--- config.mk ---
export PLATFORM = ihp-sg13g2
export DESIGN_NAME = fft_stage_agu_flat
export DESIGN_NICKNAME = d
export VERILOG_FILES = /design/src/rtl/fft_pkg.sv /design/src/rtl/fft_stage_agu_if.sv /design/src/rtl/fft_delay_line.sv /design/src/rtl/fft_stage_agu.sv /design/src/flat_wrapper.sv
export SDC_FILE = /design/constraint.sdc
export NUM_CORES = 1
export LEC_CHECK = 0
export BUFFER_PORTS_ARGS = -buffer_cell sg13g2_buf_2
export CORE_MARGIN = 22
export CORE_UTILIZATION = 45
export CTS_CLUSTER_DIAMETER = 50
export DETAILED_ROUTE_END_ITERATION = 8
export PLACE_DENSITY = 0.66
export SYNTH_ARGS = -nofsm -noshare
export SYNTH_HDL_FRONTEND = slang
export SYNTH_SLANG_ARGS = --single-unit
export TNS_END_PERCENT = 5
--- constraint.sdc ---
create_clock -name clk_i -period 2 [get_ports clk_i]
set_input_delay 0.1 -clock clk_i [delete_from_list [all_inputs] [get_ports clk_i]]
set_output_delay 0.1 -clock clk_i [all_outputs]
set_load 0.005 [all_outputs]
--- src/rtl/fft_pkg.sv ---
// Shared types and butterfly address helper for the radix-2 DIT FFT stage AGU.
// Types are sized for the largest legal transform (LOG2N = 12); users take the low bits.
package fft_pkg;

    localparam int FFT_LOG2N_MAX = 12;

    typedef enum logic [2:0] {
        IDLE,
        RUN,
        GAP,
        FLUSH,
        DONE
    } fft_agu_state_e;

    typedef logic [FFT_LOG2N_MAX-1:0] addr_t;
    typedef logic [FFT_LOG2N_MAX-2:0] twidx_t;

    typedef struct packed {
        addr_t  a;
        addr_t  b;
        twidx_t twid;
    } bfly_t;

    // Butterfly k of stage s: top/bottom leg addresses and twiddle ROM index.
    function automatic bfly_t bfly_addr(input int log2n, input int s, input int k);
        int    half;
        int    idx;
        int    a;
        bfly_t r;
        half   = 1 << s;
        idx    = k & (half - 1);
        a      = ((k >> s) << (s + 1)) + idx;
        r.a    = addr_t'(a);
        r.b    = addr_t'(a + half);
        r.twid = twidx_t'(idx << (log2n - 1 - s));
        return r;
    endfunction

endpackage

--- src/rtl/fft_stage_agu_if.sv ---
// Control/address bus between the FFT stage AGU (master) and the sample memory,
// twiddle ROM and sequencer (slave).
interface fft_stage_agu_if #(
    parameter int LOG2N = 10
);
    localparam int ADDR_W  = LOG2N;
    localparam int STAGE_W = $clog2(LOG2N);

    logic               start_i;
    logic               busy_o;
    logic               done_o;
    logic [STAGE_W-1:0] stage_o;
    logic               rd_en_o;
    logic [ADDR_W-1:0]  rd_addr_a_o;
    logic [ADDR_W-1:0]  rd_addr_b_o;
    logic [LOG2N-2:0]   twid_idx_o;
    logic               wr_en_o;
    logic [ADDR_W-1:0]  wr_addr_a_o;
    logic [ADDR_W-1:0]  wr_addr_b_o;

    modport master (
        input  start_i,
        output busy_o, done_o, stage_o,
        output rd_en_o, rd_addr_a_o, rd_addr_b_o, twid_idx_o,
        output wr_en_o, wr_addr_a_o, wr_addr_b_o
    );

    modport slave (
        output start_i,
        input  busy_o, done_o, stage_o,
        input  rd_en_o, rd_addr_a_o, rd_addr_b_o, twid_idx_o,
        input  wr_en_o, wr_addr_a_o, wr_addr_b_o
    );
endinterface

--- src/rtl/fft_delay_line.sv ---
// Fixed-depth shift register with synchronous clear; aligns read strobes/addresses
// with the write-back of the combinational butterfly.
module fft_delay_line #(
    parameter int WIDTH = 1,
    parameter int DEPTH = 1
) (
    input  logic             clk_i,
    input  logic             rst_i,
    input  logic [WIDTH-1:0] din_i,
    output logic [WIDTH-1:0] dout_o
);
    generate
        for (genvar gi = 0; gi < DEPTH; gi++) begin : g_tap
            logic [WIDTH-1:0] tap_q;
            if (gi == 0) begin : g_head
                always_ff @(posedge clk_i) begin
                    if (rst_i) tap_q <= '0;
                    else       tap_q <= din_i;
                end
            end else begin : g_body
                always_ff @(posedge clk_i) begin
                    if (rst_i) tap_q <= '0;
                    else       tap_q <= g_tap[gi-1].tap_q;
                end
            end
        end
    endgenerate

    assign dout_o = g_tap[DEPTH-1].tap_q;
endmodule

--- src/rtl/fft_stage_agu.sv ---
// In-place radix-2 DIT FFT address generator: one butterfly read per RUN cycle, write-back
// RD_LAT cycles later. Define FFT_AGU_HAZARD_GUARD_EN to insert an RD_LAT-cycle gap between stages.
module fft_stage_agu
    import fft_pkg::*;
#(
    parameter int LOG2N  = 10,
    parameter int RD_LAT = 1,
    parameter int ADDR_W = LOG2N
) (
    input  logic            clk_i,
    input  logic            rst_i,
    fft_stage_agu_if.master bus
);
    localparam int HALF_W  = LOG2N - 1;
    localparam int STAGE_W = $clog2(LOG2N);
    localparam int CNT_W   = (RD_LAT > 1) ? $clog2(RD_LAT) : 1;
    localparam int DL_W    = 1 + 2 * ADDR_W;

    fft_agu_state_e     state_q, state_d;
    logic [STAGE_W-1:0] s_q, s_d;
    logic [HALF_W-1:0]  k_q, k_d;
    logic [CNT_W-1:0]   cnt_q, cnt_d;

    logic               busy_q, busy_d, done_q, done_d, rd_en_q, rd_en_d;
    logic [STAGE_W-1:0] stage_q, stage_d;
    logic [ADDR_W-1:0]  rd_a_q, rd_a_d, rd_b_q, rd_b_d;
    logic [LOG2N-2:0]   twid_q, twid_d;

    logic               last_k, last_s, cnt_done;
    bfly_t              bf;
    logic               unused_bf;
    logic [DL_W-1:0]    wr_bus;

    assign last_k    = &k_q;
    assign last_s    = (s_q == STAGE_W'(LOG2N - 1));
    assign cnt_done  = (cnt_q == CNT_W'(RD_LAT - 1));
    assign unused_bf = ^bf;

    always_ff @(posedge clk_i) begin
        if (rst_i) begin
            state_q <= IDLE;
            s_q     <= '0;
            k_q     <= '0;
            cnt_q   <= '0;
            busy_q  <= 1'b0;
            done_q  <= 1'b0;
            rd_en_q <= 1'b0;
            stage_q <= '0;
            rd_a_q  <= '0;
            rd_b_q  <= '0;
            twid_q  <= '0;
        end else begin
            state_q <= state_d;
            s_q     <= s_d;
            k_q     <= k_d;
            cnt_q   <= cnt_d;
            busy_q  <= busy_d;
            done_q  <= done_d;
            rd_en_q <= rd_en_d;
            stage_q <= stage_d;
            rd_a_q  <= rd_a_d;
            rd_b_q  <= rd_b_d;
            twid_q  <= twid_d;
        end
    end

    // s/k always name the butterfly being presented on the read port while in RUN.
    always_comb begin
        state_d = state_q;
        s_d     = s_q;
        k_d     = k_q;
        cnt_d   = cnt_q;
        case (state_q)
            IDLE: begin
                if (bus.start_i) begin
                    state_d = RUN;
                    s_d     = '0;
                    k_d     = '0;
                end
            end
            RUN: begin
                if (!last_k) begin
                    k_d = k_q + 1'b1;
                end else if (last_s) begin
                    state_d = FLUSH;
                    cnt_d   = '0;
                end else begin
                    s_d = s_q + 1'b1;
                    k_d = '0;
`ifdef FFT_AGU_HAZARD_GUARD_EN
                    state_d = GAP;
                    cnt_d   = '0;
`endif
                end
            end
            GAP, FLUSH: begin
                if (cnt_done) state_d = (state_q == GAP) ? RUN : DONE;
                else          cnt_d   = cnt_q + 1'b1;
            end
            DONE: begin
                state_d = IDLE;
                s_d     = '0;
                k_d     = '0;
            end
            default: state_d = IDLE;
        endcase
    end

    // Outputs are decoded from the next state so they register on the same edge.
    always_comb begin
        bf      = bfly_addr(LOG2N, int'(s_d), int'(k_d));
        busy_d  = (state_d != IDLE);
        done_d  = (state_d == DONE);
        rd_en_d = (state_d == RUN);
        stage_d = s_d;
        rd_a_d  = '0;
        rd_b_d  = '0;
        twid_d  = '0;
        if (rd_en_d) begin
            rd_a_d = bf.a[ADDR_W-1:0];
            rd_b_d = bf.b[ADDR_W-1:0];
            twid_d = bf.twid[LOG2N-2:0];
        end
    end

    fft_delay_line #(
        .WIDTH (DL_W),
        .DEPTH (RD_LAT)
    ) u_wr_align (
        .clk_i  (clk_i),
        .rst_i  (rst_i),
        .din_i  ({rd_en_q, rd_a_q, rd_b_q}),
        .dout_o (wr_bus)
    );

    assign bus.busy_o      = busy_q;
    assign bus.done_o      = done_q;
    assign bus.stage_o     = stage_q;
    assign bus.rd_en_o     = rd_en_q;
    assign bus.rd_addr_a_o = rd_a_q;
    assign bus.rd_addr_b_o = rd_b_q;
    assign bus.twid_idx_o  = twid_q;
    assign bus.wr_en_o     = wr_bus[DL_W-1];
    assign bus.wr_addr_a_o = wr_bus[2*ADDR_W-1:ADDR_W];
    assign bus.wr_addr_b_o = wr_bus[ADDR_W-1:0];
endmodule

--- src/flat_wrapper.sv ---
// flat-port wrapper written by rule: the top's interface ports become plain ports
module fft_stage_agu_flat import fft_pkg::*;
#(
    parameter int LOG2N  = 10,
    parameter int RD_LAT = 1,
    parameter int ADDR_W = LOG2N
)
  (clk_i, rst_i, bus_start_i, bus_busy_o, bus_done_o, bus_stage_o, bus_rd_en_o, bus_rd_addr_a_o, bus_rd_addr_b_o, bus_twid_idx_o, bus_wr_en_o, bus_wr_addr_a_o, bus_wr_addr_b_o);
  fft_stage_agu_if #(.LOG2N(LOG2N)) bus_i ();
  input  logic clk_i;
  input  logic rst_i;
  input wire logic [$bits(bus_i.start_i)-1:0] bus_start_i;
  output wire logic [$bits(bus_i.busy_o)-1:0] bus_busy_o;
  output wire logic [$bits(bus_i.done_o)-1:0] bus_done_o;
  output wire logic [$bits(bus_i.stage_o)-1:0] bus_stage_o;
  output wire logic [$bits(bus_i.rd_en_o)-1:0] bus_rd_en_o;
  output wire logic [$bits(bus_i.rd_addr_a_o)-1:0] bus_rd_addr_a_o;
  output wire logic [$bits(bus_i.rd_addr_b_o)-1:0] bus_rd_addr_b_o;
  output wire logic [$bits(bus_i.twid_idx_o)-1:0] bus_twid_idx_o;
  output wire logic [$bits(bus_i.wr_en_o)-1:0] bus_wr_en_o;
  output wire logic [$bits(bus_i.wr_addr_a_o)-1:0] bus_wr_addr_a_o;
  output wire logic [$bits(bus_i.wr_addr_b_o)-1:0] bus_wr_addr_b_o;
  assign bus_i.start_i = bus_start_i;
  assign bus_busy_o = bus_i.busy_o;
  assign bus_done_o = bus_i.done_o;
  assign bus_stage_o = bus_i.stage_o;
  assign bus_rd_en_o = bus_i.rd_en_o;
  assign bus_rd_addr_a_o = bus_i.rd_addr_a_o;
  assign bus_rd_addr_b_o = bus_i.rd_addr_b_o;
  assign bus_twid_idx_o = bus_i.twid_idx_o;
  assign bus_wr_en_o = bus_i.wr_en_o;
  assign bus_wr_addr_a_o = bus_i.wr_addr_a_o;
  assign bus_wr_addr_b_o = bus_i.wr_addr_b_o;
  fft_stage_agu #(.LOG2N(LOG2N), .RD_LAT(RD_LAT), .ADDR_W(ADDR_W)) u_core (.clk_i(clk_i), .rst_i(rst_i), .bus(bus_i));
endmodule
# [Yosys cells after proc, flatten, opt, wreduce, memory -nomap -nowiden]
# Cells that the tools add are included.
[word_totals] output_inout_bits=57 regBits=70 input_bits=3
[op_classes] bitwise_logic=2 shift=4 n_eq_ne=9 n_mux=18 addsub=8 reduce_logical=7
[ops] op="10-bit by 32-bit AND with 32-bit output" count=1
[ops] op="1-bit by 4-bit left shift with 32-bit output (first input constant)" count=1
[ops] op="32-bit by 32-bit left shift with 10-bit output" count=1
[ops] op="32-bit by 32-bit left shift with 9-bit output" count=1
[ops] op="9-bit by 4-bit >> shifter with 32-bit output" count=1
[ops] op="32-bit by 2-bit subtractor with 32-bit output (second input constant)" count=1
[ops] op="9-bit two-way mux" count=3
[ops] op="9-bit case mux with 3 select lines" count=1
[ops] op="10-bit adder" count=2
[ops] op="3-bit two-way mux" count=5
[ops] op="4-bit two-way mux" count=3
[ops] op="4-bit case mux with 3 select lines" count=1
[ops] op="9-bit by 1-bit adder with 9-bit output (second input constant)" count=1
[ops] op="3-bit case mux with 3 select lines" count=1
[ops] op="9-bit AND reduction" count=1
[ops] op="3-bit by 1-bit equality test with 1-bit output (second input constant)" count=2
[ops] op="3-bit by 2-bit equality test with 1-bit output (second input constant)" count=2
[ops] op="3-bit equality test (second input constant)" count=2
[ops] op="4-bit by 1-bit adder with 5-bit output (second input constant)" count=1
[ops] op="4-bit by 4-bit subtractor with 5-bit output (first input constant)" count=1
[ops] op="4-bit by 1-bit adder with 4-bit output (second input constant)" count=1
[ops] op="4-bit equality test (second input constant)" count=1
[ops] op="2-bit by 1-bit != test with 1-bit output (second input constant)" count=2
[ops] op="2-bit OR reduction" count=2
[ops] op="other kinds (8)" count=10

# [Logic depth before layout (Yosys ltp)]
# Gate-level depths: netlist of the first run.
[logic_depth] word_depth=9 depth_mapped=12

# [Hierarchy]
# From an unflattened synthesis of the first run, not the netlist that was laid out.
[unflattened] hier_cells=428 hier_area_um2=6963.1
[by_module_without_submodules] mod="fft_stage_agu" area_each_um2=5616.8 instances=1 cells_per_inst=383 seq_area_each_um2=2302.5
[by_module_without_submodules] mod="fft_delay_line" area_each_um2=1346.3 instances=1 cells_per_inst=45 seq_area_each_um2=1028.8

# [Worst setup path after synthesis of the first run]
# OpenSTA, ideal clock, no wires.
[synth_path] path_kind="reg2reg" start="reg u_core.k_q[6]" end="reg u_core.rd_b_q[8] (netlist: u_core.bus.rd_addr_b_o[8])" path_stages_with_launch=10 n_path_buf=0 t_arrival_ns=1.619 t_required_ns=1.873 setup_time_ns=0.127 setup_slack_ns=0.254 cell_sequence="dfrbpq_1 > nand4_1 > or4_1 > a221oi_1 > nor2b_2 > nor2_2 > a22oi_1 > nand2_1 > a221oi_1 > a21oi_1"
[synth_between] elab_chain_cells=8 word_cells_on_any_way=21 classes_between="add/sub: 5; eq/ne: 1; shift: 3; mux: 8; bitwise: 2; reduce/logical: 2"
[synth_rtl] element="from (decl)" line="fft_stage_agu.sv:21" text="logic [HALF_W-1:0] k_q, k_d;"
[synth_rtl] element="from (signal assigned)" line="fft_stage_agu.sv:55" text="k_q <= k_d;"
[synth_rtl] element="parallel branches: the longest is 8 deep, another holds 10-bit adder"
[synth_rtl] element="to (signal assigned)" line="fft_stage_agu.sv:62" text="rd_b_q <= rd_b_d;"
[synth_rtl] element="to (decl)" line="fft_stage_agu.sv:26" text="logic [ADDR_W-1:0] rd_a_q, rd_a_d, rd_b_q, rd_b_d;"
# Several ways; the timed one is not identified.
# A chain may end at the register's enable or synchronous reset.

# [Worst setup path after layout of the first run]
[layout_path] start="reg u_core.k_q[7]" end="reg u_core.rd_b_q[3] (netlist: u_core.bus.rd_addr_b_o[3])"
# The elaborated chain is that of the path after synthesis.

==> results of run 1 <==
## where the power goes
group | internal [mW] | total [mW] | switching, mW
sequential | 1.86 | 1.86 | 0.00480
clock | 0.620 | 1.01 | 0.392
combinational | 0.0381 | 0.116 | 0.0773
total | 2.51 | 2.99 | 0.474
## cells in the final DEF, fill, tap and decap left out, types with 9 or more instances in the layout
cell	n
buf_8	16
and2_1	14
nor2_1	40
nor2b_1	33
a21oi_1	27
a221oi_1	19
nand3_1	11
a22oi_1	19
nand2_1	33
dfrbpq_1	67
o21ai_1	38
tiehi	68
mux2_1	9
inv_1	23
buf_1	60
buf_2	63
## routing by layer
metal   part of all wire [%]  GRT usage [%]  vias up
Metal1                     -              -     1861
Metal2                    49           19.4     1661
Metal3                    43           11.6      186
Metal4                   7.8          0.556        0
Metal5                     0              0        -
## logic make-up after synthesis
| kind of cell | count (synthesis) | synth area share (%) |
|---|---|---|
| buffers and inverters | 39 | 4.14 |
| muxes | 10 | 3.02 |
| and+or+nand+nor | 187 | 24.9 |
| DFF | 68 | 50.0 |
| AOI/OAI and AO/OA | 111 | 17.6 |
| other | 1 | 0.109 |
| xor gates and xnor gates | 1 | 0.218 |
## worst max-delay path by stage
stage / endpoint / slack (ns) / cells after the start
after detailed placement: u_core.bus.rd_addr_b_o[8] / 0.03 / 11
after global placement: u_core.bus.rd_addr_b_o[7] / 0.1 / 11
after CTS: u_core.bus.rd_addr_b_o[8] / 0.007 / 11
after floorplan: u_core.bus.rd_addr_b_o[8] / 0.25 / 9
after global routing: u_core.bus.rd_addr_b_o[8] / -0.02 / 12
final: u_core.bus.rd_addr_b_o[3] / 0.07 / 11
## tightest hold or removal path, delay by kind of cell
| family | cells | cell delay (ns) |
|---|---|---|
| AND/OR/NAND/NOR | 2 | 0.11 |
| buffers and inverters | 1 | 0.09 |
## per-stage QoR
step,cell area (µm²),setup TNS [ns]
2_1_floorplan,7150,0
3_3_place_gp,7960,0
3_5_place_dp,7960,0
4_1_cts,8430,0
5_1_grt,8550,-0.0359
6_report,8550,0
## state kept, by name, summed over array words and instances (netlist names)
register and count:
u_core.bus.rd_addr_b_o 10, u_core.bus.rd_addr_a_o 10, u_core.bus.busy_o 1, u_core.bus.rd_en_o 1, u_core.bus.twid_idx_o 9, u_core.s_q 4
u_core.bus.done_o 1, u_core.state_q 2, u_core.u_wr_align.dout_o 21, u_core.k_q 9
## final cells by class
| cell class | count | area (µm²) | share of cell area (%) |
|---|---|---|---|
| sequential | 68 | 3330 | 39.0 |
| tie | 68 | 494 | 5.77 |
| clock inverter | 12 | 65.3 | 0.764 |
| inverter | 11 | 59.9 | 0.700 |
| multi-input combinational | 309 | 3140 | 36.7 |
| timing repair buffer | 127 | 1070 | 12.5 |
| clock buffer | 17 | 392 | 4.58 |
## timing repair
item	4_1_cts	5_1_grt
gates resized for setup	0	21
endpoints found under the setup margin	0	19
hold buffers	1	0
endpoints found under the hold margin	3	0
setup buffers	0	1
==> metrics.md, run 1 <==
| Metric | Value |
|---|---|
| First-pass GRT wire length | `around 24,000 µm` |
| Yosys Warn Count | `1` |
| Syn Inst Count | `417` |
| Detailed-route DRC error count | `0` |
| Worst-Skew Late Latency | `around 0.34 ns` |
| Antenna Nets Post-Route | `0` |
| Worst setup EP type | `flip-flop` |
| Dominant cell by count in the synthesized netlist | `dfrbpq_1` |
| Layout Skew | `0.00364 ns` |
| Final Setup Violations | `0` |
| Critical R2R Capture | `u_core.bus.rd_addr_b_o[3]` |
| Final wirelength | `around 15,000 µm` |
| Worst Hold Depth | `3` |
| Avg Cell Area, Syn | `~16 µm²` |
| Reg2reg path depth | `11` |
| Startpoint Class | `flip-flop` |
| Max-fanout violation count | `1` |
| Violated checks | `fanout limit` |
| Slew @ Worst Pin | `0.253 ns` |
| Core Footprint | `~15,000 µm²` |
| TritonCTS Sinks | `between 60 and 70` |
| DR pass1 iterations | `4` |
| Post-route minimum period | `1.93 ns` |
| Yosys top cell by area | `dfrbpq_1` |
| Tot Pwr | `2.99 mW` |
| Area of the die | `27,400 µm²` |
| Unrepaired setup endpoints after global routing | `true` |
| Worst Hold Path EP | `u_core.bus.busy_o` |
| R2r startpoint | `u_core.k_q[7]` |
| Cell Pwr Density | `350 nW/µm²` |
| Yosys cell types | `31` |
| Vias in the first global route | `roughly 3,600` |
| 1st-iter DRT viols | `350` |
| Post-DR wirelength/cell | `between 20 and 30 µm` |
| Clk slew on worst S/H paths | `about 0.040 ns` |
| Final Cycle Share | `96.3%` |
| Filler Cells Inserted | `between 800 and 900` |
| Num CTS Buffers | `17` |
| Max Freq | `about 520 MHz` |
| Metal2 WL | `7540 µm` |
| Synth Flop Type | `dfrbpq_1` |
| All-Layer GR Usage | `7.62%` |
| Placed Instances | `581` |
| Pre-CTS setup slack | `0.0312 ns` |
| Largest delay contributor family on the critical path | `compound AO/OA/AOI/OAI gates` |
| Required time of the critical path | `about 2.2 ns` |
| Dpl hpwl | `12,200 µm` |
| Final Util | `58.2%` |
| Crit path cell chain | `nand4_1, buf_1, nor3_2, buf_1, a21oi_1, o21ai_1, buf_1, a221oi_1, a21oi_1, a22oi_1, a21oi_1` |
| Initial antenna violation count | `0` |
| Cell area after synthesis | `6660 µm²` |
| Row cnt | `32` |
| Synth top area share | `between 50% and 60%` |
| Vias/cell | `just over 6` |
| Largest net degree at the start of global routing | `17` |
| Kind of critical path | `flip-flop to flip-flop` |
| Routed length on Metal4 | `1190 µm` |
| Status | `finished, violations left` |
| Chip width | `166 µm` |
| CTS tree | `done` |
| Synth Register Bits | `a little under 70` |
| Critical path buffer and inverter count | `3` |
| Well tap count | `0` |
| Max Cap Viol | `0` |
| Slew headroom | `89.9%` |
| Hold Slack | `0.0365 ns` |
| Initial core utilization | `45.3%` |
| Total number of H-tree levels | `4` |
| I/O pins | `60` |
| Cell Count, Final, Fillers Out | `612` |
| Crit path from | `u_core.k_q[7]` |
| Clock buffer depth | `2` |
| Clock root buffer | `buf_4` |
| Seq/Total Area, Yosys | `50.0%` |
| Hold path start | `bus_start_i` |
| Port bufs | `59` |
| Final worst slack | `0.0732 ns` |
| Layout cell share with drive strength beyond 1 | `16.7%` |
| CP max stage delay | `~0.22 ns` |
| Vias | `3,708` |
| # diodes | `0` |
| Grt total ovfl | `0` |
| Crit path arrival time | `around 2.1 ns` |
| Leak Pwr | `approximately 420 nW` |
| Fin. Hold Viols | `0` |
| Slew Viols, Final | `0` |
| Final Wtd Congestion | `0.531` |
| Worst min path class | `input port to flip-flop` |
| Critical Path Fanout Max | `6` |
| Metal3 Wirelength | `6580 µm` |
| Top post-synthesis cells by area | `dfrbpq_1 (50%), o21ai_1 (5.2%), nor2_1 (4.6%)` |
| Worst vdd ir | `8.15 mV` |
| Crit-path slowest cell | `dfrbpq_1` |
| DIE HEIGHT | `between 150 and 200 µm` |
| Commonest cells post-synth | `dfrbpq_1 (68), nor2_1 (42), o21ai_1 (38)` |
| P&R area growth vs syn | `28.4%` |
| R2r setup slk | `0.07 ns` |
| Nets | `605` |
(Power assumes the default switching activity.)
==> run 2, diff against run 1 <==
--- a/config.mk
+++ b/config.mk
@@ -11,6 +11,7 @@
 export CTS_CLUSTER_DIAMETER = 50
 export DETAILED_ROUTE_END_ITERATION = 8
 export PLACE_DENSITY = 0.66
+export SKIP_LAST_GASP = 1
 export SYNTH_ARGS = -nofsm -noshare
 export SYNTH_HDL_FRONTEND = slang
 export SYNTH_SLANG_ARGS = --single-unit
==> constraint.sdc (replaced) <==
create_clock -name clk_i -period 2 [get_ports clk_i]
set_input_delay 0.4 -clock clk_i [delete_from_list [all_inputs] [get_ports clk_i]]
set_output_delay 0.4 -clock clk_i [all_outputs]
set_load 0.005 [all_outputs]
==> run 2 against run 1 <==
The run still ends with fanout limit unresolved. Sequential share of layout area is 0.11 points lower. Cell area is 0.23% higher. Clock power hardly changed. Critical path depth is 1 higher. Largest power group unchanged. Sequential power hardly changed.
==> metrics.md, run 2 (synthesis results as in run 1) <==
| Metric | Value |
|---|---|
| Status | `finished, violations left (unchanged)` |
| Violated checks | `fanout limit (unchanged)` |
| Required time of the critical path | `2.20 ns (was 2.19 ns)` |
| Clk slew on worst S/H paths | `0.04 ns (about the same)` |
| DR pass1 iterations | `5 (was 4)` |
| Final Wtd Congestion | `0.546 (was 0.531)` |
| Grt total ovfl | `0 (unchanged)` |
| P&R area growth vs syn | `28.7% (was 28.4%)` |
| Clock buffer depth | `2 (unchanged)` |
| Unrepaired setup endpoints after global routing | `true (unchanged)` |
| Post-DR wirelength/cell | `24.4 µm (was 25.0 µm)` |
| Well tap count | `0 (unchanged)` |
| I/O pins | `60 (unchanged)` |
| Max Cap Viol | `0 (unchanged)` |
| Slew headroom | `88.5% (was 89.9%)` |
| Max reg flops | `21 (unchanged)` |
| Kind of critical path | `flip-flop to flip-flop (unchanged)` |
| # diodes | `0 (unchanged)` |
| FF+latch area | `3330 µm² (about the same)` |
| Clock power share | `33.8% (was 33.9%)` |
| Most frequent cells in the layout | `buf_1 (70), dfrbpq_1 (68), tiehi (68) (was tiehi (68), dfrbpq_1 (67), buf_2 (63))` |
| DIE HEIGHT | `166 µm (unchanged)` |
| Num CTS Buffers | `17 (unchanged)` |
| Highest metal used | `Metal5 (was Metal4)` |
| CP max stage delay | `0.24 ns (was 0.22 ns)` |
| Sw Pwr | `470 µW (was 474 µW)` |
| Metal3 Wirelength | `6560 µm (was 6580 µm)` |
| Layout Skew | `0.00971 ns (was 0.00364 ns)` |
| Area of the die | `27,400 µm² (unchanged)` |
| Worst min path class | `input port to flip-flop (unchanged)` |
| Initial antenna violation count | `0 (unchanged)` |
| Routed length on Metal4 | `848 µm (was 1190 µm)` |
| Critical Path Fanout Max | `8 (was 6)` |
| Crit-path slowest cell | `mux4_1 (was dfrbpq_1)` |
| Vias/cell | `5.89 (was 6.06)` |
| Fin. Hold Viols | `0 (unchanged)` |
| Vias in the first global route | `3,586 (was 3,551)` |
| Chip width | `166 µm (unchanged)` |
| Detailed-route DRC error count | `0 (unchanged)` |
| Tot Pwr | `2.98 mW (was 2.99 mW)` |
| Final Setup Violations | `0 (unchanged)` |
| Antenna Nets Post-Route | `0 (unchanged)` |
| Nets | `615 (was 605)` |
| Cell Pwr Density | `348 nW/µm² (was 350 nW/µm²)` |
| Core Footprint | `14,700 µm² (unchanged)` |
| 1st-iter DRT viols | `271 (was 350)` |
| Worst-Skew Late Latency | `0.33 ns (was 0.34 ns)` |
| Multi-input gate area in the final layout | `3100 µm² (was 3140 µm²)` |
| Startpoint Class | `flip-flop (unchanged)` |
| Dpl hpwl | `12,300 µm (was 12,200 µm)` |
| Final Cycle Share | `96.0% (was 96.3%)` |
| Slew Viols, Final | `0 (unchanged)` |
| Metal2 WL | `7770 µm (was 7540 µm)` |
| CTS tree | `done (unchanged)` |
| Cell Int Power | `2.51 mW (about the same)` |
| All-Layer GR Usage | `7.53% (was 7.62%)` |
| TritonCTS Sinks | `68 (unchanged)` |
| Hold Slack | `0.246 ns (was 0.0365 ns)` |
| Total number of H-tree levels | `4 (unchanged)` |
| Commonest non-fill, non-tap cell in the layout | `buf_1 (was tiehi)` |
| Flop pwr share | `62.4% (was 62.2%)` |
| Worst vdd ir | `5.63 mV (was 8.15 mV)` |
| Row cnt | `32 (unchanged)` |
| Max-fanout violation count | `1 (unchanged)` |
| Largest net degree at the start of global routing | `17 (unchanged)` |
| Clock root buffer | `buf_4 (unchanged)` |
| Vias | `3,662 (was 3,708)` |
| First-pass GRT wire length | `23,800 µm (about the same)` |
| Sw Share | `15.8% (was 15.9%)` |
| Worst setup EP type | `flip-flop (unchanged)` |
| Final wirelength | `15,200 µm (was 15,300 µm)` |
| Slew @ Worst Pin | `0.288 ns (was 0.253 ns)` |
| Leak Pwr | `415 nW (was 423 nW)` |
| Post-route minimum period | `1.92 ns (was 1.93 ns)` |
| Logic pwr share | `3.9% (about the same)` |
| Crit path arrival time | `2.12 ns (was 2.11 ns)` |
| Port bufs | `59 (unchanged)` |
| Layout cell share with drive strength beyond 1 | `15.1% (was 16.7%)` |
| Initial core utilization | `45.3% (unchanged)` |
| Filler Cells Inserted | `858 (was 822)` |
| Crit path cell chain | `nand4_1, buf_2, nor4_1, a22oi_1, nand2b_1, buf_8, buf_1, mux4_1, or2_1, a21oi_1, or4_1, o21ai_1 (was nand4_1, buf_1, nor3_2, buf_1, a21oi_1, o21ai_1, buf_1, a221oi_1, a21oi_1, a22oi_1, a21oi_1)` |
| Max Freq | `521 MHz (was 519 MHz)` |
==> run 2: cell types whose count changed in the layout (fill, tap and decap cells not counted), moves of 2 or more <==
cell	before	now
nand2b_2	2	0
nand2b_1	8	10
buf_2	63	66
buf_1	60	70
buf_4	4	1
nor2_2	3	1
nor2_1	40	42
==> run 2: per-stage QoR <==
| stage | area [µm²] | std cells | util [%] | setup slack (ns) | TNS (ns) |
|---|---|---|---|---|---|
| finish | 8570 | 622 | 58.3 | 0.0799 | 0 |
| global route | 8570 | 622 | 58.3 | -0.0230 | -0.0461 |
| CTS | 8510 | 621 | 57.9 | 0.0796 | 0 |
| detailed placement | 8050 | 592 | 54.8 | 0.0585 | 0 |
| global placement | 8050 | 592 | 54.8 | 0.0967 | 0 |
| floorplan | 7150 | 484 | - | 0.254 | 0 |
==> run 2: layout make-up <==
class	instances	area share, %
Clock inverter	12	0.762
Inverter	11	0.699
Timing Repair Buffer	137	13.2
Tie cell	68	5.76
Sequential cell	68	38.9
Multi-Input combinational cell	309	36.1
Clock buffer	17	4.57
==> run 2: final timing paths <==
check,end,from,slack [ns],depth (start not counted)
hold reg to reg,u_core.u_wr_align.dout_o[2],u_core.bus.rd_addr_b_o[2],0.27,1
setup / recovery,u_core.bus.rd_addr_a_o[9],u_core.k_q[2],0.08,12
hold / removal,u_core.k_q[4],rst_i,0.25,2
setup reg to reg,u_core.bus.rd_addr_a_o[9],u_core.k_q[2],0.08,12
==> run 2: timing repair <==
| action | in CTS | in global routing |
|---|---|---|
| hold buffers | 0 | 0 |
| setup buffers | 0 | 1 |
| setup endpoints to repair | 0 | 8 |
| resized for setup | 0 | 6 |
==> run 2: metal layers <==
metal   global-route usage (%)  vias to the layer above
Metal1                       -                     1875
Metal2                    19.2                     1641
Metal3                    11.6                      144
Metal4                   0.261                        2
Metal5                       0                        -
==> run 2: critical path: cells and delay by family, from the launching register on <==
kind / cells / cell delay [ns]
AOI/OAI and AO/OA: 3 / 0.24
muxes: 1 / 0.24
and+or+nand+nor: 5 / 0.72
buffers and inverters: 3 / 0.36
DFF: 1 / 0.22
==> run 2: power by group through the flow <==
stage               clock, mW  combinational, mW  sequential [mW]
finish                   1.01              0.115             1.86
global route             1.08              0.129             1.86
CTS                      1.03              0.112             1.86
detailed placement          0              0.111             1.88
global placement            0              0.110             1.88
floorplan                   0             0.0683             1.88
==> run 3, diff against run 2 <==
--- a/config.mk
+++ b/config.mk
@@ -7,10 +7,9 @@
 export LEC_CHECK = 0
 export BUFFER_PORTS_ARGS = -buffer_cell sg13g2_buf_2
 export CORE_MARGIN = 22
-export CORE_UTILIZATION = 45
+export CORE_UTILIZATION = 40
 export CTS_CLUSTER_DIAMETER = 50
 export DETAILED_ROUTE_END_ITERATION = 8
-export PLACE_DENSITY = 0.66
 export SKIP_LAST_GASP = 1
 export SYNTH_ARGS = -nofsm -noshare
 export SYNTH_HDL_FRONTEND = slang
==> run 3 against run 2 <==
The run still ends with fanout limit unresolved. Sequential cell count unchanged. Utilization is 4.4 points lower. Via count rose by 1.8%. Clock power barely moved. Critical path depth fell by 3. Routed wire length up 3.5%. Sequential share of layout area fell by 0.37 points. Setup slack got worse by 0.016 ns. Total power increased by 0.34%. Sequential power about the same. Largest power group unchanged. Highest routed layer unchanged.
==> metrics.md, run 3 (synthesis results as in run 1) <==
| Metric | Value |
|---|---|
| Grt total ovfl | `0 (unchanged)` |
| DIE HEIGHT | `173 µm (was 166 µm)` |
| Unrepaired setup endpoints after global routing | `true (unchanged)` |
| Leak Pwr | `497 nW (was 415 nW)` |
| Slew @ Worst Pin | `0.300 ns (was 0.288 ns)` |
| Filler Cells Inserted | `954 (was 858)` |
| Area of the die | `29,900 µm² (was 27,400 µm²)` |
| Final Cycle Share | `96.8% (was 96.0%)` |
| 1st-iter DRT viols | `296 (was 271)` |
| Total number of H-tree levels | `4 (unchanged)` |
| Post-route minimum period | `1.94 ns (was 1.92 ns)` |
| Initial antenna violation count | `0 (unchanged)` |
| Required time of the critical path | `2.16 ns (was 2.20 ns)` |
| Slew headroom | `88.0% (was 88.5%)` |
| Well tap count | `0 (unchanged)` |
| Max Freq | `516 MHz (was 521 MHz)` |
| Cell Count, Final, Fillers Out | `628 (was 622)` |
| Detailed-route DRC error count | `0 (unchanged)` |
| Cell area after layout | `8650 µm² (was 8570 µm²)` |
| CTS tree | `done (unchanged)` |
| Violated checks | `fanout limit (unchanged)` |
| Slew Viols, Final | `0 (unchanged)` |
| First-pass GRT wire length | `24,000 µm (was 23,800 µm)` |
| Status | `finished, violations left (unchanged)` |
| Clock root buffer | `buf_4 (unchanged)` |
| Kind of critical path | `flip-flop to flip-flop (unchanged)` |
| Crit-path slowest cell | `dfrbpq_1 (was mux4_1)` |
| Worst vdd ir | `5.70 mV (was 5.63 mV)` |
| Largest net degree at the start of global routing | `17 (unchanged)` |
| Placed Instances | `597 (was 592)` |
| Max reg flops | `21 (unchanged)` |
| Worst-Skew Late Latency | `0.33 ns (about the same)` |
| Post-DR wirelength/cell | `25.0 µm (was 24.4 µm)` |
| Startpoint Class | `flip-flop (unchanged)` |
| Fin. Hold Viols | `0 (unchanged)` |
| Critical path buffer and inverter count | `1 (was 3)` |
| # diodes | `0 (unchanged)` |
| Most frequent cells in the layout | `buf_2 (70), buf_1 (69), dfrbpq_1 (68), tiehi (68), nor2_1 (42) (was buf_1 (70), dfrbpq_1 (68), tiehi (68))` |
| Row cnt | `33 (was 32)` |
| Crit path arrival time | `2.10 ns (was 2.12 ns)` |
| Nets | `621 (was 615)` |
| Vias in the first global route | `3,588 (was 3,586)` |
| Port bufs | `59 (unchanged)` |
| I/O pins | `60 (unchanged)` |
| Clock buffer depth | `2 (unchanged)` |
| Max Cap Viol | `0 (unchanged)` |
| Final Setup Violations | `0 (unchanged)` |
| Cts hold-fix bufs | `0 (unchanged)` |
| P&R area growth vs syn | `29.9% (was 28.7%)` |
| Dpl cell area | `8140 µm² (was 8050 µm²)` |
| CP max stage delay | `0.24 ns (about the same)` |
| Chip width | `173 µm (was 166 µm)` |
| Commonest non-fill, non-tap cell in the layout | `buf_2 (was buf_1)` |
| Worst min path class | `input port to flip-flop (unchanged)` |
| Clk slew on worst S/H paths | `0.03 ns (was 0.04 ns)` |
| Core Footprint | `16,000 µm² (was 14,700 µm²)` |
| Crit path cell chain | `and4_1, and4_1, nand2_1, a221oi_1, buf_1, a221oi_1, a21oi_1, a22oi_1, a21oi_1 (was nand4_1, buf_2, nor4_1, a22oi_1, nand2b_1, buf_8, buf_1, mux4_1, or2_1, a21oi_1, or4_1, o21ai_1)` |
| Cell Pwr Density | `346 nW/µm² (was 348 nW/µm²)` |
| Dpl hpwl | `12,400 µm (was 12,300 µm)` |
| All-Layer GR Usage | `7.02% (was 7.53%)` |
| Largest delay contributor family on the critical path | `compound AO/OA/AOI/OAI gates (was simple AND/OR/NAND/NOR gates)` |
| Antenna Nets Post-Route | `0 (unchanged)` |
| Critical Path Fanout Max | `6 (was 8)` |
| DR pass1 iterations | `5 (unchanged)` |
| Worst setup EP type | `flip-flop (unchanged)` |
| Vias/cell | `5.93 (was 5.89)` |
| Num CTS Buffers | `17 (unchanged)` |
| Initial core utilization | `41.5% (was 45.3%)` |
| Final Wtd Congestion | `0.538 (was 0.546)` |
| Layout cell share with drive strength beyond 1 | `15.8% (was 15.1%)` |
| Final wirelength | `15,700 µm (was 15,200 µm)` |
| TritonCTS Sinks | `68 (unchanged)` |
| Max-fanout violation count | `1 (unchanged)` |
| Layout Skew | `0.00812 ns (was 0.00971 ns)` |
| Vias | `3,727 (was 3,662)` |
[run 3: repair_timing]
action                                  CTS  global route
setup buffers                             0             2
endpoints found under the setup margin    0             8
gates resized for setup                   0             5
[run 3: final cells by class]
cell class	instances	area, µm²	share of cell area (%)
Sequential cell	68	3330	38.5
Multi-Input combinational cell	309	3080	35.6
Timing Repair Buffer	143	1230	14.2
Tie cell	68	494	5.70
Clock buffer	17	392	4.53
Clock inverter	12	65.3	0.755
Inverter	11	59.9	0.692
[run 3: metrics by stage]
step	total power [mW]	utilization [%]	TNS [ns]	setup slack, ns	hold WS, ns
floorplan	1.95	-	0	0.254	0.265
global placement	2.00	50.8	0	0.102	0.260
detailed placement	2.00	50.8	0	0.0492	0.261
CTS	3.02	53.6	0	0.113	0.254
global route	3.10	53.9	-0.0241	-0.0222	0.256
finish	2.99	53.9	0	0.0637	0.260
[run 3: power breakdown]
group	switching, mW	internal (mW)
registers	0.00436	1.86
clock network	0.391	0.619
logic	0.0792	0.0436
[run 3: worst register-to-register path: stages (launching register included)]
cell	delay, ns
dfrbpq_1	0.24
and4_1	0.22
and4_1	0.24
nand2_1	0.12
a221oi_1	0.22
buf_1	0.20
a221oi_1	0.15
a21oi_1	0.10
a22oi_1	0.13
a21oi_1	0.17
[run 3: routing by layer]
layer   vias up  routed length (µm)  global-route usage [%]  share of wire (%)
Metal1     1885                   -                       -                  -
Metal2     1702                7820                    17.6                 50
Metal3      138                7090                    11.2                 45
Metal4        2                 779                       0                5.0
Metal5        -                  14                       0              0.089
[run 3: final timing paths]
check                       startpoint                            to  slack (ns)  cells past startpoint
max                      u_core.k_q[5]     u_core.bus.rd_addr_b_o[3]        0.06                      9
min                              rst_i             u_core.state_q[1]        0.26                      2
min reg2reg  u_core.bus.rd_addr_a_o[0]  u_core.u_wr_align.dout_o[10]        0.27                      1
max reg2reg              u_core.k_q[5]     u_core.bus.rd_addr_b_o[3]        0.06                      9
